===== config.mk =====
export PLATFORM = ihp-sg13g2
export DESIGN_NAME = fpalu_share_arb
export DESIGN_NICKNAME = d
export VERILOG_FILES = /design/src/rtl/fpalu_share_arb.sv
export SDC_FILE = /design/constraint.sdc
export NUM_CORES = 1
export LEC_CHECK = 0
export ABC_AREA = 1
export BUFFER_PORTS_ARGS = -buffer_cell sg13g2_buf_4
export CAP_MARGIN = 5
export CORE_ASPECT_RATIO = 0.5
export CORE_MARGIN = 20
export CORE_UTILIZATION = 49
export CTS_CLUSTER_DIAMETER = 40
export CTS_CLUSTER_SIZE = 4
export DETAILED_ROUTE_END_ITERATION = 8
export PLACE_DENSITY = 0.82
export SETUP_SLACK_MARGIN = 0.4
export SYNTH_ARGS = -nofsm -noshare
export SYNTH_HDL_FRONTEND = slang
export SYNTH_SLANG_ARGS = --single-unit

===== constraint.sdc =====
create_clock -name clk -period 1.77 [get_ports clk]
set_input_delay 0.2655 -clock clk [delete_from_list [all_inputs] [get_ports clk]]
set_output_delay 0.2655 -clock clk [all_outputs]
set_load 0.02 [all_outputs]

===== src/rtl/fpalu_share_arb.sv =====
// Shares one pipelined FPALU among NREQ requesters: round-robin issue with optional lock
// ownership, registered operand port, and a tag pipe that returns each result to its issuer.
module fpalu_share_arb #(
    parameter int NREQ    = 4,
    parameter int LAT     = 5,
    parameter int W       = 29,
    parameter int MAXLOCK = 64
) (
    input  logic                clk,
    input  logic                rst_n,
    input  logic                hold,
    input  logic [NREQ-1:0]     req_valid,
    input  logic [NREQ-1:0]     req_lock,
    input  logic [2*NREQ-1:0]   req_op,
    input  logic [W*NREQ-1:0]   req_a,
    input  logic [W*NREQ-1:0]   req_b,
    output logic [NREQ-1:0]     req_ready,
    output logic                alu_issue,
    output logic [1:0]          alu_opcode,
    output logic [W-1:0]        alu_a,
    output logic [W-1:0]        alu_b,
    input  logic [W-1:0]        alu_y,
    output logic [NREQ-1:0]     rsp_valid,
    output logic [W-1:0]        rsp_y,
    output logic                busy,
    output logic [2:0]          grant_id
);
    localparam int ID_W  = (NREQ > 1) ? $clog2(NREQ) : 1;
    localparam int CNT_W = $clog2(MAXLOCK + 1);
    localparam logic [CNT_W-1:0] CNT_MAX = CNT_W'(MAXLOCK);
    localparam logic [ID_W-1:0]  ID_LAST = ID_W'(NREQ - 1);

    function automatic logic [NREQ-1:0] id_onehot(input logic [ID_W-1:0] id);
        id_onehot = {{(NREQ-1){1'b0}}, 1'b1} << id;
    endfunction

    logic [ID_W-1:0]  grant_id_r;
    logic [ID_W-1:0]  owner_id_r;
    logic             owner_valid_r;
    logic [CNT_W-1:0] lock_cnt_r;
    logic             alu_issue_r;
    logic [1:0]       alu_opcode_r;
    logic [W-1:0]     alu_a_r;
    logic [W-1:0]     alu_b_r;
    logic [LAT-1:0]   tag_valid_r;
    logic [ID_W-1:0]  tag_id_r [LAT];
    logic             busy_r;

    logic             lock_active_s;
    logic             others_valid_s;
    logic             rr_found_s;
    logic             xfer_s;
    logic [ID_W-1:0]  rr_cand_s;
    logic [ID_W-1:0]  rr_win_s;
    logic [ID_W-1:0]  win_s;
    logic             owner_valid_n_s;
    logic [ID_W-1:0]  owner_id_n_s;
    logic [CNT_W-1:0] lock_cnt_n_s;
    logic [LAT-1:0]   tag_valid_n_s;

    // Lock qualification of the current owner and contention from everybody else
    always_comb begin
        lock_active_s  = owner_valid_r & req_lock[owner_id_r] & (lock_cnt_r < CNT_MAX);
        others_valid_s = |(req_valid & ~id_onehot(owner_id_r));
    end

    // Round-robin search starting one past the last granted requester
    always_comb begin
        rr_found_s = 1'b0;
        rr_win_s   = {ID_W{1'b0}};
        rr_cand_s  = {ID_W{1'b0}};
        for (int k = 1; k <= NREQ; k++) begin
            rr_cand_s = ID_W'((int'(grant_id_r) + k) % NREQ);
            if (!rr_found_s && req_valid[rr_cand_s]) begin
                rr_found_s = 1'b1;
                rr_win_s   = rr_cand_s;
            end else begin
                rr_found_s = rr_found_s;
            end
        end
    end

    // Winner selection: an active lock starves everyone else, bubbles included
    always_comb begin
        xfer_s = 1'b0;
        win_s  = rr_win_s;
        if (!rst_n || hold) begin
            xfer_s = 1'b0;
        end else if (lock_active_s) begin
            xfer_s = req_valid[owner_id_r];
            win_s  = owner_id_r;
        end else begin
            xfer_s = rr_found_s;
        end
        req_ready = xfer_s ? id_onehot(win_s) : {NREQ{1'b0}};
    end

    // Next owner and lock counter; an expired lock gets one round-robin cycle then restarts
    always_comb begin
        owner_valid_n_s = 1'b0;
        owner_id_n_s    = owner_id_r;
        lock_cnt_n_s    = lock_cnt_r;
        if (xfer_s) begin
            owner_valid_n_s = req_lock[win_s];
            owner_id_n_s    = win_s;
        end else if (lock_active_s || (hold && owner_valid_r && req_lock[owner_id_r])) begin
            owner_valid_n_s = owner_valid_r;
        end else begin
            owner_valid_n_s = 1'b0;
        end
        if (!owner_valid_n_s || !owner_valid_r || (owner_id_n_s != owner_id_r)) begin
            lock_cnt_n_s = {CNT_W{1'b0}};
        end else if (!hold && !lock_active_s) begin
            lock_cnt_n_s = {CNT_W{1'b0}};
        end else if (others_valid_s && (lock_cnt_r < CNT_MAX)) begin
            lock_cnt_n_s = lock_cnt_r + CNT_W'(1);
        end else begin
            lock_cnt_n_s = lock_cnt_r;
        end
    end

    // Tag pipe advance: stage 0 takes whatever is on the ALU port this cycle
    always_comb begin
        tag_valid_n_s = (tag_valid_r << 1) | LAT'(alu_issue_r);
    end

    // Arbitration state and registered FPALU operand port
    always_ff @(posedge clk) begin
        if (!rst_n) begin
            grant_id_r    <= ID_LAST;
            owner_valid_r <= 1'b0;
            owner_id_r    <= {ID_W{1'b0}};
            lock_cnt_r    <= {CNT_W{1'b0}};
            alu_issue_r   <= 1'b0;
            alu_opcode_r  <= 2'b00;
            alu_a_r       <= {W{1'b0}};
            alu_b_r       <= {W{1'b0}};
        end else begin
            owner_valid_r <= owner_valid_n_s;
            owner_id_r    <= owner_id_n_s;
            lock_cnt_r    <= lock_cnt_n_s;
            alu_issue_r   <= xfer_s;
            if (xfer_s) begin
                grant_id_r   <= win_s;
                alu_opcode_r <= req_op[2*int'(win_s) +: 2];
                alu_a_r      <= req_a[W*int'(win_s) +: W];
                alu_b_r      <= req_b[W*int'(win_s) +: W];
            end else begin
                grant_id_r   <= grant_id_r;
                alu_opcode_r <= alu_opcode_r;
                alu_a_r      <= alu_a_r;
                alu_b_r      <= alu_b_r;
            end
        end
    end

    // Tag pipe and busy flag; reset drops every in-flight tag
    always_ff @(posedge clk) begin
        if (!rst_n) begin
            tag_valid_r <= {LAT{1'b0}};
            for (int i = 0; i < LAT; i++) begin
                tag_id_r[i] <= {ID_W{1'b0}};
            end
            busy_r <= 1'b0;
        end else begin
            tag_valid_r <= tag_valid_n_s;
            tag_id_r[0] <= grant_id_r;
            for (int i = 1; i < LAT; i++) begin
                tag_id_r[i] <= tag_id_r[i-1];
            end
            busy_r <= xfer_s | (|tag_valid_n_s);
        end
    end

    assign alu_issue  = alu_issue_r;
    assign alu_opcode = alu_opcode_r;
    assign alu_a      = alu_a_r;
    assign alu_b      = alu_b_r;
    assign busy       = busy_r;
    assign grant_id   = 3'(grant_id_r);
    assign rsp_y      = alu_y;
    assign rsp_valid  = (rst_n && tag_valid_r[LAT-1]) ? id_onehot(tag_id_r[LAT-1]) : {NREQ{1'b0}};

endmodule


# --- After elaboration in Yosys (flattened, before gate mapping) ---
# Memories as Yosys holds them, arrays and structs flattened.
# Index checks and enable logic that the tools add are counted.
totals:
  regBits: 79
  mem_count: 1
  input_bits: 280
  ram_bits: 10
  word_cells: 104
  output_inout_bits: 102
op_classes:
  mul: 1
  n_shift: 6
  addsub: 5
  n_lt_le_gt_ge: 7
  n_mux: 38
  bitwise_logic: 12
  eq_ne: 1
  n_reduce_logical: 23
mem_list:
  columns: ["memory", "depth", "word_bits", "read_ports", "rd_clocked_by_memory_dff", "wr", "line", "source"]
  rows:
  - ["tag_id_r", 5, 2, 5, 0, 5, "46", "logic [ID_W-1:0] tag_id_r [LAT];"]
ops:
  columns: ["operator", "count"]
  rows:
  - ["$shiftx A116 B32 Y29", 1]
  - ["$shiftx A116 B8 Y29", 1]
  - ["$mux W2", 12]
  - ["$lt A2 B3 Y1 const B", 6]
  - ["$mux W1", 17]
  - ["$bmux W1 S2", 7]
  - ["$shl A1 B2 Y4 const A", 3]
  - ["$logic_and A1 B1 Y1", 8]
  - ["$logic_not A1 Y1", 8]
  - ["$mux W4", 2]
  - ["$shiftx A8 B4 Y2", 1]
  - ["$add A7 B1 Y7 const B", 1]
  - ["$lt A7 B7 Y1 const B", 1]
  - ["$mul A5 B2 Y7 const A", 1]
  - ["$or A1 B1 Y1", 6]
  - ["$or A5 B1 Y5", 1]
  - ["$reduce_or A5 Y1", 1]
  - ["$add A2 B1 Y2 const B", 2]
  - ["$add A2 B2 Y2 const B", 2]
  - ["$and A4 B4 Y4", 1]
  - ["$logic_or A1 B1 Y1", 4]
  - ["$not A4 Y4", 1]
  - ["$reduce_or A4 Y1", 1]
  - ["$reduce_or A3 Y1", 1]
  - ["other kinds (3)", 4]

# --- Longest topological paths before layout ---
# Gate-level depths: netlist of run 1.
logic_depth:
  word_depth: 22
  mapped_depth: 20

# --- Worst setup path after synthesis of run 1 ---
# No wires, ideal clock.
synth_timing:
  kind: "reg-to-output"
  from: "register grant_id_r[0]"
  to: "output port req_ready[0]"
  slack_ns: 0.096
  arrival_time_ns: 1.408
  stages_incl_launch_ff: 17
  path_buffers: 4
  cell_sequence: "dfrbpq_1 > buf_4 > nand2_1 > nand2_1 > inv_1 > nor2_1 > nor2_1 > nor2_1 > nand2_1 > inv_1 > nand3_1 > buf_8 > nand2_2 > buf_8 > inv_8 > buf_8 > nor3_1"
synth_via:
  elab_chain_len: 17
  word_cells_on_any_way: 32
synth_rtl:
  columns: ["element", "line", "source"]
  rows:
  - ["start, declared", "37", "logic [ID_W-1:0] grant_id_r;"]
  - ["start signal, assigned", "144", "grant_id_r <= win_s;"]
  - ["start signal, assigned", "149", "grant_id_r <= grant_id_r;"]
  - ["$add A2 B1 Y2", "73", "rr_cand_s = ID_W'((int'(grant_id_r) + k) % NREQ);"]
  - ["$bmux W1 S2", "74", "if (!rr_found_s && req_valid[rr_cand_s]) begin"]
  - ["$mux W1 (implied by the code)", "74", null]
  - ["$mux W1", "74", null]
  - ["$logic_not A1 Y1", "74", null]
  - ["$logic_and A1 B1 Y1", "74", null]
  - ["$mux W1", "74", null]
  - ["$logic_not A1 Y1", "74", null]
  - ["$logic_and A1 B1 Y1", "74", null]
  - ["$mux W1", "74", null]
  - ["$logic_not A1 Y1", "74", null]
  - ["$logic_and A1 B1 Y1", "74", null]
  - ["$mux W2", "74", null]
  - ["$mux W2", "89", "end else if (lock_active_s) begin"]
  - ["$mux W2", "87", "if (!rst_n || hold) begin"]
  - ["$shl A1 B2 Y4", "34", "id_onehot = {{(NREQ-1){1'b0}}, 1'b1} << id;"]
  - ["$mux W4 *", "95", "req_ready = xfer_s ? id_onehot(win_s) : {NREQ{1'b0}};"]
  - ["end, declared", "17", "output logic [NREQ-1:0] req_ready,"]
# Every way passes the cells marked *; elsewhere a longest branch is shown, timed or not. The select of a mux whose other input is x is not followed.

# --- Worst setup path after layout of run 1 ---
layout_timing:
  from: "register owner_id_r[1]"
  to: "register alu_b_r[1] (netlist: alu_b[1])"
layout_via:
  elab_chain_len: 8
  word_cells_on_any_way: 12
layout_rtl:
  columns: ["element", "line", "source"]
  rows:
  - ["start, declared", "38", "logic [ID_W-1:0] owner_id_r;"]
  - ["start signal, assigned", "132", "owner_id_r <= {ID_W{1'b0}};"]
  - ["start signal, assigned", "140", "owner_id_r <= owner_id_n_s;"]
  - ["$bmux W1 S2", "63", "lock_active_s = owner_valid_r & req_lock[owner_id_r] & (lock_cnt_r < CNT_MAX);"]
  - ["$mux W1 (implied by the code)", "63", null]
  - ["$and A1 B1 Y1 (2 in series)", "63", null]
  - ["$mux W2", "89", null]
  - ["$mux W2", "87", null]
  - ["$mul A5 B2 Y7", "147", "alu_b_r <= req_b[W*int'(win_s) +: W];"]
  - ["$shiftx A116 B8 Y29", "147", null]
  - ["end signal, assigned", "137", "alu_b_r <= {W{1'b0}};"]
  - ["end signal, assigned", "147", null]
  - ["end signal, assigned", "152", "alu_b_r <= alu_b_r;"]
  - ["end, declared", "44", "logic [W-1:0] alu_b_r;"]
# Several ways; a longest one is shown, not always the timed one. The select of a mux whose other input is x is not followed.
# A chain may end at the register's enable or synchronous reset.

==> results of run 1 <==
## through the flow
step                hold slack (ns)  TNS (ns)  power, uW  area (sq um)  setup slack [ns]
finish                        0.214    -14.50       8620         21000            -0.347
floorplan                     0.241         0       4900         13200             0.263
detailed placement            0.251    -0.106       5730         17800           -0.0415
global placement              0.243         0       5650         17800            0.0124
CTS                           0.199    -0.426       8030         19800           -0.0822
global route                  0.208    -18.70       8910         21000            -0.429
## state kept, by name, indices dropped and copies added (netlist names)
register,count
busy,1
alu_issue,1
lock_cnt_r,7
alu_a,29
owner_valid_r,1
tag_valid_r,5
alu_opcode,2
owner_id_r,2
grant_id_r,2
alu_b,29
tag_id_r,10
## timing repair
item                       in CTS  in global routing
hold buffers                    0                  0
gates cloned                    0                  0
setup buffers                  47                 31
pin swaps                      59                 58
setup endpoints to repair      72                 72
gates resized for setup       107                151
## power by group through the flow
stage | clock network [uW] | registers, uW | logic [uW]
after floorplan | 0 | 3180 | 1720
after global placement | 0 | 3090 | 2560
after detailed placement | 0 | 3100 | 2630
after CTS | 2100 | 3070 | 2850
after global routing | 2200 | 3090 | 3620
final | 2120 | 3080 | 3420
## per-layer routing
metal | routed length [microns] | global-route usage | up-vias
Metal5 | 59 | 0 | -
Metal4 | 5030 | 0.0195 | 11
Metal3 | 16800 | 0.171 | 670
Metal2 | 25000 | 0.368 | 4256
Metal1 | - | - | 4132
## worst min-delay path by stage
| stage | startpoint | to | slack, ns |
|---|---|---|---|
| 4_1_cts | req_b[9] | alu_b[9]$_SDFFE_PN0P_ | 0.20 |
| 3_3_place_gp | tag_id_r[0][0]$_SDFF_PN0_ | tag_id_r[0][2]$_SDFF_PN0_ | 0.24 |
| 3_5_place_dp | tag_id_r[0][7]$_SDFF_PN0_ | tag_id_r[0][9]$_SDFF_PN0_ | 0.25 |
| 6_report | req_b[9] | alu_b[9]$_SDFFE_PN0P_ | 0.21 |
| 5_1_grt | req_b[96] | alu_b[9]$_SDFFE_PN0P_ | 0.21 |
| 2_1_floorplan | tag_id_r[0][0]$_SDFF_PN0_ | tag_id_r[0][2]$_SDFF_PN0_ | 0.24 |
## layout make-up
| cell class | instances | area [sq um] | area share |
|---|---|---|---|
| clock buffer | 24 | 800 | 0.0381 |
| clock inverter | 7 | 38.1 | 0.00181 |
| inverter | 37 | 252 | 0.0120 |
| multi-input combinational | 732 | 7000 | 0.333 |
| sequential | 89 | 4370 | 0.208 |
| tie | 90 | 653 | 0.0311 |
| timing repair buffer | 524 | 7900 | 0.376 |
## kinds of logic (layout without fill, tap and decap cells)
family,count (synthesis),after routing,synth area share
buf+inv,141,592,0.117
other cells,2,90,0.00120
compound gates,63,63,0.0477
simple gates,666,666,0.470
flops,89,89,0.361
xor+xnor,3,3,0.00360
## worst register-to-register path: cells and delay by family, from the launching register on
family                 cells  stage delay (ns)
and+or+nand+nor           12             0.94
DFF                        1             0.26
buffers and inverters     10             0.79
## synthesized netlist by cell type
master and number:
a21oi_1 32, a221oi_1 1, and2_1 1, buf_1 61, buf_16 2, buf_2 15
buf_4 10, buf_8 16, dfrbpq_1 89, inv_1 33, inv_2 2, inv_4 1
inv_8 1, nand2_1 297, nand2_2 4, nand2b_1 40, nand2b_2 7, nand3_1 173
nand3b_1 27, nand4_1 2, nor2_1 27, nor2_2 2, nor2b_1 55, nor2b_2 18
nor3_1 7, nor4_1 5, o21ai_1 30, or2_1 1, tiehi 1, tielo 1
xnor2_1 2, xor2_1 1
==> impl_metrics.py, run 1 <==
metrics = {
    "grt": {
        "grt_pass1_vias": 8232,
        "antenna_found_initial": 0,
        "grt_pass1_wl_mm": 59.6,
        "grt.overflow.total": 0,
        "grt_max_degree": 17,
        "grt_use_total": 0.132,
    },
    "clock_tree": {
        "clockBufferDepth": 2,
        "path_clk_slew_ns": 0.03,
        "clock-sinks": 89,
        "clk_latency_ns": 0.30,
        "root_buffer": "buf_8",
        "htree_levels": 4,
        "cts_buffers": 17,
        "cts_tree": "built",
    },
    "pwr": {
        "swShare": 0.294,
        "vdd_drop_max_v": 0.0136,
        "power.density_mw_per_mm2": 410,
        "p_clk_frac": 0.246,
        "internal_power_uw": 6080,
        "p_seq_frac": 0.358,
        "p_switching_uw": 2540,
        "pwr-share-comb": 0.397,
        "p_leak_uw": 0.429,
    },
    "placed_design": {
        "place_hpwl_mm": 31.3,
        "routabilityCongestion": 0.589,
        "numPortBuffers": 322,
        "dp_cells": 1394,
    },
    "timing": {
        "drv_fanout": 1,
        "layout_worst_path_cycle_share": 1.20,
        "drv_slew": 0,
        "clock-skew-final_ns": 0.0116,
        "setup_ws_ns": -0.347,
        "max-slew-margin-rel": 0.834,
        "fmax_ghz": 0.472,
        "grt_setup_unrepaired": "yes",
        "worst_pin_slew_ns": 0.416,
        "finalHoldViolCount": 0,
        "min_period_ns": 2.12,
        "setup-violations-final": 67,
    },
    "logic_synthesis": {
        "yosysSeqAreaShare": 0.361,
        "ys_types": 32,
        "synth-seq-cells": 89,
        "syn_area_sq_mm": 0.0121,
        "synth_largest_area_cell": "dfrbpq_1",
        "avgSynthCellArea_sq_um": 12.5,
        "synth_top_area_frac": 0.361,
        "yosys_warnings": 2,
        "synth_area_leaders": "dfrbpq_1 (36%), nand2_1 (18%), nand3_1 (13%)",
        "syn-instance-count": 964,
    },
    "floorplan": {
        "ios": 382,
        "core_sq_mm": 0.0235,
        "die_area_sq_mm": 0.0396,
        "taps": 0,
        "die_x_microns": 262,
        "initial_utilization": 0.515,
        "row_count": 28,
        "die_h_microns": 151,
    },
    "setup_path": {
        "crit_path_cell_trace": "nand3_1 -> nand2_1 -> nor2_2 -> nor2b_2 -> nand3_1 -> buf_1 -> buf_1 -> nand3_1 -> nand2_2 -> inv_2 -> nor2_2 -> buf_1 -> buf_1 -> buf_2 -> buf_8 -> buf_16 -> buf_2 -> buf_8 -> nand2_2 -> nand2_2 -> nor2b_1 -> nor2b_1",
        "critPathLaunch": "owner_id_r[1]$_SDFF_PN0_",
        "crit_family": "simple AND/OR/NAND/NOR gates",
        "ff2ff_path_depth": 22,
        "r2r_start": "owner_id_r[1]$_SDFF_PN0_",
        "path_buf_inv": 10,
        "slowest_delay_ns": 0.26,
        "rrSetupSlack_ns": -0.35,
        "crit_path_start_kind": "flop",
        "endpoint": "alu_b[1]$_SDFFE_PN0P_",
        "critPathSlowestCell": "dfrbpq_2",
        "cp_max_fo": 7,
        "cp-end-kind": "flop",
        "critPathRequiredTime_ns": 1.95,
        "critical_path_class": "reg -> reg",
        "cp.depth": 22,
        "cpMostUsedCell": "buf_1",
        "reg2reg_to": "alu_b[1]$_SDFFE_PN0P_",
        "worstPathArrival_ns": 2.30,
    },
    "route": {
        "drc": 0,
        "drt_first_pass_iters": 5,
        "wl_per_cell_microns": 31.2,
        "drt_wl_total_mm": 46.9,
        "vias_per_cell": 6.03,
        "drtAntennaViolNets": 0,
        "initialDrtViolationCount": 770,
        "vias": 9069,
    },
    "status": {
        "violations": "max-fanout violations, negative setup slack",
        "outcome": "complete, but fails checks",
    },
    "cells_and_area": {
        "area_delta_synth_final_pct": 73.8,
        "finish.net_count": 1771,
        "fin_cells": 1503,
        "drive_gt1_frac": 0.445,
        "final_common_cell": "buf_4",
        "fillers": 638,
        "n_antenna_cell": 0,
        "finish.utilization": 0.895,
        "mostFrequentLayoutCells": "buf_4 (324), nand3_1 (173), nand2_1 (164)",
    },
    "flow_run": {
        "maxCapViolations": 0,
    },
    "worst_hold_path": {
        "min_path_cells": 5,
        "hold_class": "in -> reg",
    },
}
No activity file was read; power rests on OpenSTA's default activity.
==> run 2, diff against run 1 <==
--- a/config.mk
+++ b/config.mk
@@ -8,9 +8,11 @@
 export ABC_AREA = 1
 export BUFFER_PORTS_ARGS = -buffer_cell sg13g2_buf_4
 export CAP_MARGIN = 5
+export CELL_PAD_IN_SITES_DETAIL_PLACEMENT = 1
+export CELL_PAD_IN_SITES_GLOBAL_PLACEMENT = 2
 export CORE_ASPECT_RATIO = 0.5
 export CORE_MARGIN = 20
-export CORE_UTILIZATION = 49
+export CORE_UTILIZATION = 27
 export CTS_CLUSTER_DIAMETER = 40
 export CTS_CLUSTER_SIZE = 4
 export DETAILED_ROUTE_END_ITERATION = 8
==> impl_metrics.py, run 2 (synthesized netlist as in run 1, its figures left out) <==
metrics = {
    "timing": {
        "min_period_ns": 2.03,
        "grt_setup_unrepaired": "yes",
        "drv_slew": 0,
        "max-slew-margin-rel": 0.925,
        "drv_fanout": 1,
        "setup_ws_ns": -0.264,
        "worst_pin_slew_ns": 0.189,
        "layout_worst_path_cycle_share": 1.15,
        "clock-skew-final_ns": 0.00785,
        "finalHoldViolCount": 0,
        "fmax_ghz": 0.492,
        "setup-violations-final": 67,
    },
    "placed_design": {
        "routabilityCongestion": 0.555,
        "dpl_cell_area_sq_mm": 0.0178,
        "place_hpwl_mm": 35.9,
        "numPortBuffers": 322,
        "pre_cts_slack_ns": -0.240,
    },
    "setup_path": {
        "critPathRequiredTime_ns": 1.87,
        "critical_path_class": "reg -> reg",
        "reg2reg_to": "grant_id_r[1]$_SDFFE_PN1P_",
        "rrSetupSlack_ns": -0.26,
        "ff2ff_path_depth": 21,
        "cp_max_fo": 7,
        "crit_path_cell_trace": "inv_2 -> nand3_1 -> nand2_2 -> nor2_2 -> nor2b_2 -> nand3_1 -> nand3_1 -> nand2_2 -> buf_16 -> inv_16 -> nand2_2 -> buf_1 -> buf_1 -> buf_1 -> buf_1 -> buf_1 -> buf_1 -> buf_1 -> buf_1 -> buf_2 -> nand2_2",
        "cpMostUsedCell": "buf_1",
        "cp-end-kind": "flop",
        "slowest_delay_ns": 0.23,
        "r2r_start": "owner_id_r[0]$_SDFF_PN0_",
        "crit_path_start_kind": "flop",
        "critPathSlowestCell": "dfrbpq_2",
        "worstPathArrival_ns": 2.13,
    },
    "grt": {
        "grt_pass1_vias": 8372,
        "grt.overflow.total": 0,
        "grt_max_degree": 17,
        "antenna_found_initial": 0,
        "grt_use_total": 0.0877,
        "grt_pass1_wl_mm": 64.5,
    },
    "floorplan": {
        "initial_utilization": 0.281,
        "die_area_sq_mm": 0.0643,
        "taps": 0,
        "core_sq_mm": 0.0430,
        "ios": 382,
        "row_count": 38,
        "die_h_microns": 190,
        "die_x_microns": 339,
    },
    "route": {
        "drtAntennaViolNets": 0,
        "wl_metal3_mm": 15.0,
        "wl_metal4_microns": 821,
        "vias": 7791,
        "vias_per_cell": 5.16,
        "wl_per_cell_microns": 29.4,
        "initialDrtViolationCount": 427,
        "drt_first_pass_iters": 4,
        "wl_metal2_mm": 28.5,
        "drt_wl_total_mm": 44.4,
        "drc": 0,
    },
    "status": {
        "violations": "max-fanout violations, negative setup slack",
        "outcome": "complete, but fails checks",
    },
    "cells_and_area": {
        "multi_input_area_sq_mm": 0.00693,
        "final-seq-area_sq_mm": 0.00437,
        "mostFrequentLayoutCells": "buf_4 (334), nand3_1 (173), nand2_1 (166)",
        "finish.net_count": 1778,
        "fin_area_sq_mm": 0.0214,
        "final_common_cell": "buf_4",
        "fillers": 3002,
        "n_antenna_cell": 0,
        "area_delta_synth_final_pct": 77.3,
        "drive_gt1_frac": 0.446,
    },
    "clock_tree": {
        "path_clk_slew_ns": 0.03,
        "clk_latency_ns": 0.22,
        "clock-sinks": 89,
        "cts_tree": "built",
        "htree_levels": 4,
        "cts_buffers": 17,
        "clockBufferDepth": 2,
        "root_buffer": "buf_16",
    },
    "worst_hold_path": {
        "min_path_cells": 3,
        "hold_class": "in -> reg",
        "hold_end": "tag_id_r[0][0]$_SDFF_PN0_",
        "min-delay-start": "rst_n",
    },
    "pwr": {
        "power_uw": 9290,
        "power.density_mw_per_mm2": 434,
        "vdd_drop_max_v": 0.00923,
        "p_leak_uw": 1.41,
    },
    "flow_run": {
        "maxCapViolations": 0,
    },
}
run 2: cell count changes in the layout (fill, tap and decap cells not counted), moves of 3 or more:
cell     before  now
a21oi_2      15    9
nor2_1       11   14
a21oi_1      17   23
buf_4       324  334
buf_16       41   50
buf_1       106   96
nor2_2       18   15
run 2: final cells by class:
class / count / share of cell area
clock inverter: 7 / 0.00178
multi-input combinational: 732 / 0.323
clock buffer: 25 / 0.0387
timing repair buffer: 531 / 0.389
sequential: 89 / 0.204
tie: 90 / 0.0305
inverter: 37 / 0.0126
run 2: how the worst max path moves through the flow:
stage                                           from                    endpoint  slack [ns]  depth (start not counted)
after floorplan           grant_id_r[0]$_SDFFE_PN1P_                req_ready[0]        0.26                         16
after detailed placement                 req_lock[2]       alu_b[0]$_SDFFE_PN0P_       -0.24                         16
final                       owner_id_r[0]$_SDFF_PN0_  grant_id_r[1]$_SDFFE_PN1P_       -0.26                         21
after global placement                   req_lock[3]      alu_a[12]$_SDFFE_PN0P_      0.0008                         15
after global routing        owner_id_r[0]$_SDFF_PN0_  grant_id_r[1]$_SDFFE_PN1P_       -0.40                         22
after CTS                 grant_id_r[0]$_SDFFE_PN1P_                req_ready[1]       -0.05                         16
run 2: layer usage:
| metal | up-vias | share of wire | track usage |
|---|---|---|---|
| Metal5 | - | 0 | 0 |
| Metal3 | 121 | 0.34 | 0.111 |
| Metal1 | 4150 | - | - |
| Metal2 | 3520 | 0.64 | 0.255 |
| Metal4 | 0 | 0.019 | 0.00193 |
run 2: per-stage QoR:
step	instances	util	hold WS (ns)	TNS (ns)
3_3_place_gp	1391	0.414	0.244	0
4_1_cts	1484	0.475	0.217	-0.241
5_1_grt	1511	0.499	0.216	-16.50
6_report	1511	0.499	0.236	-7.60
3_5_place_dp	1392	0.414	0.249	-2.25
2_1_floorplan	1052	-	0.241	0
run 2: worst max-delay path: cells and delay by family (launching register included):
| family | cells | cell delay, ns |
|---|---|---|
| AND/OR/NAND/NOR | 9 | 0.85 |
| buffers and inverters | 12 | 0.85 |
| flip-flops | 1 | 0.23 |
run 2: repair_timing:
item | 4_1_cts | 5_1_grt
resized for setup | 164 | 117
endpoints found under the setup margin | 73 | 74
pin swaps | 33 | 36
hold buffers | 0 | 0
setup buffers | 60 | 27
run 2: power breakdown:
group / switching (uW) / internal, uW
combinational: 1750 / 2320
sequential: 87.1 / 3000
clock: 693 / 1450
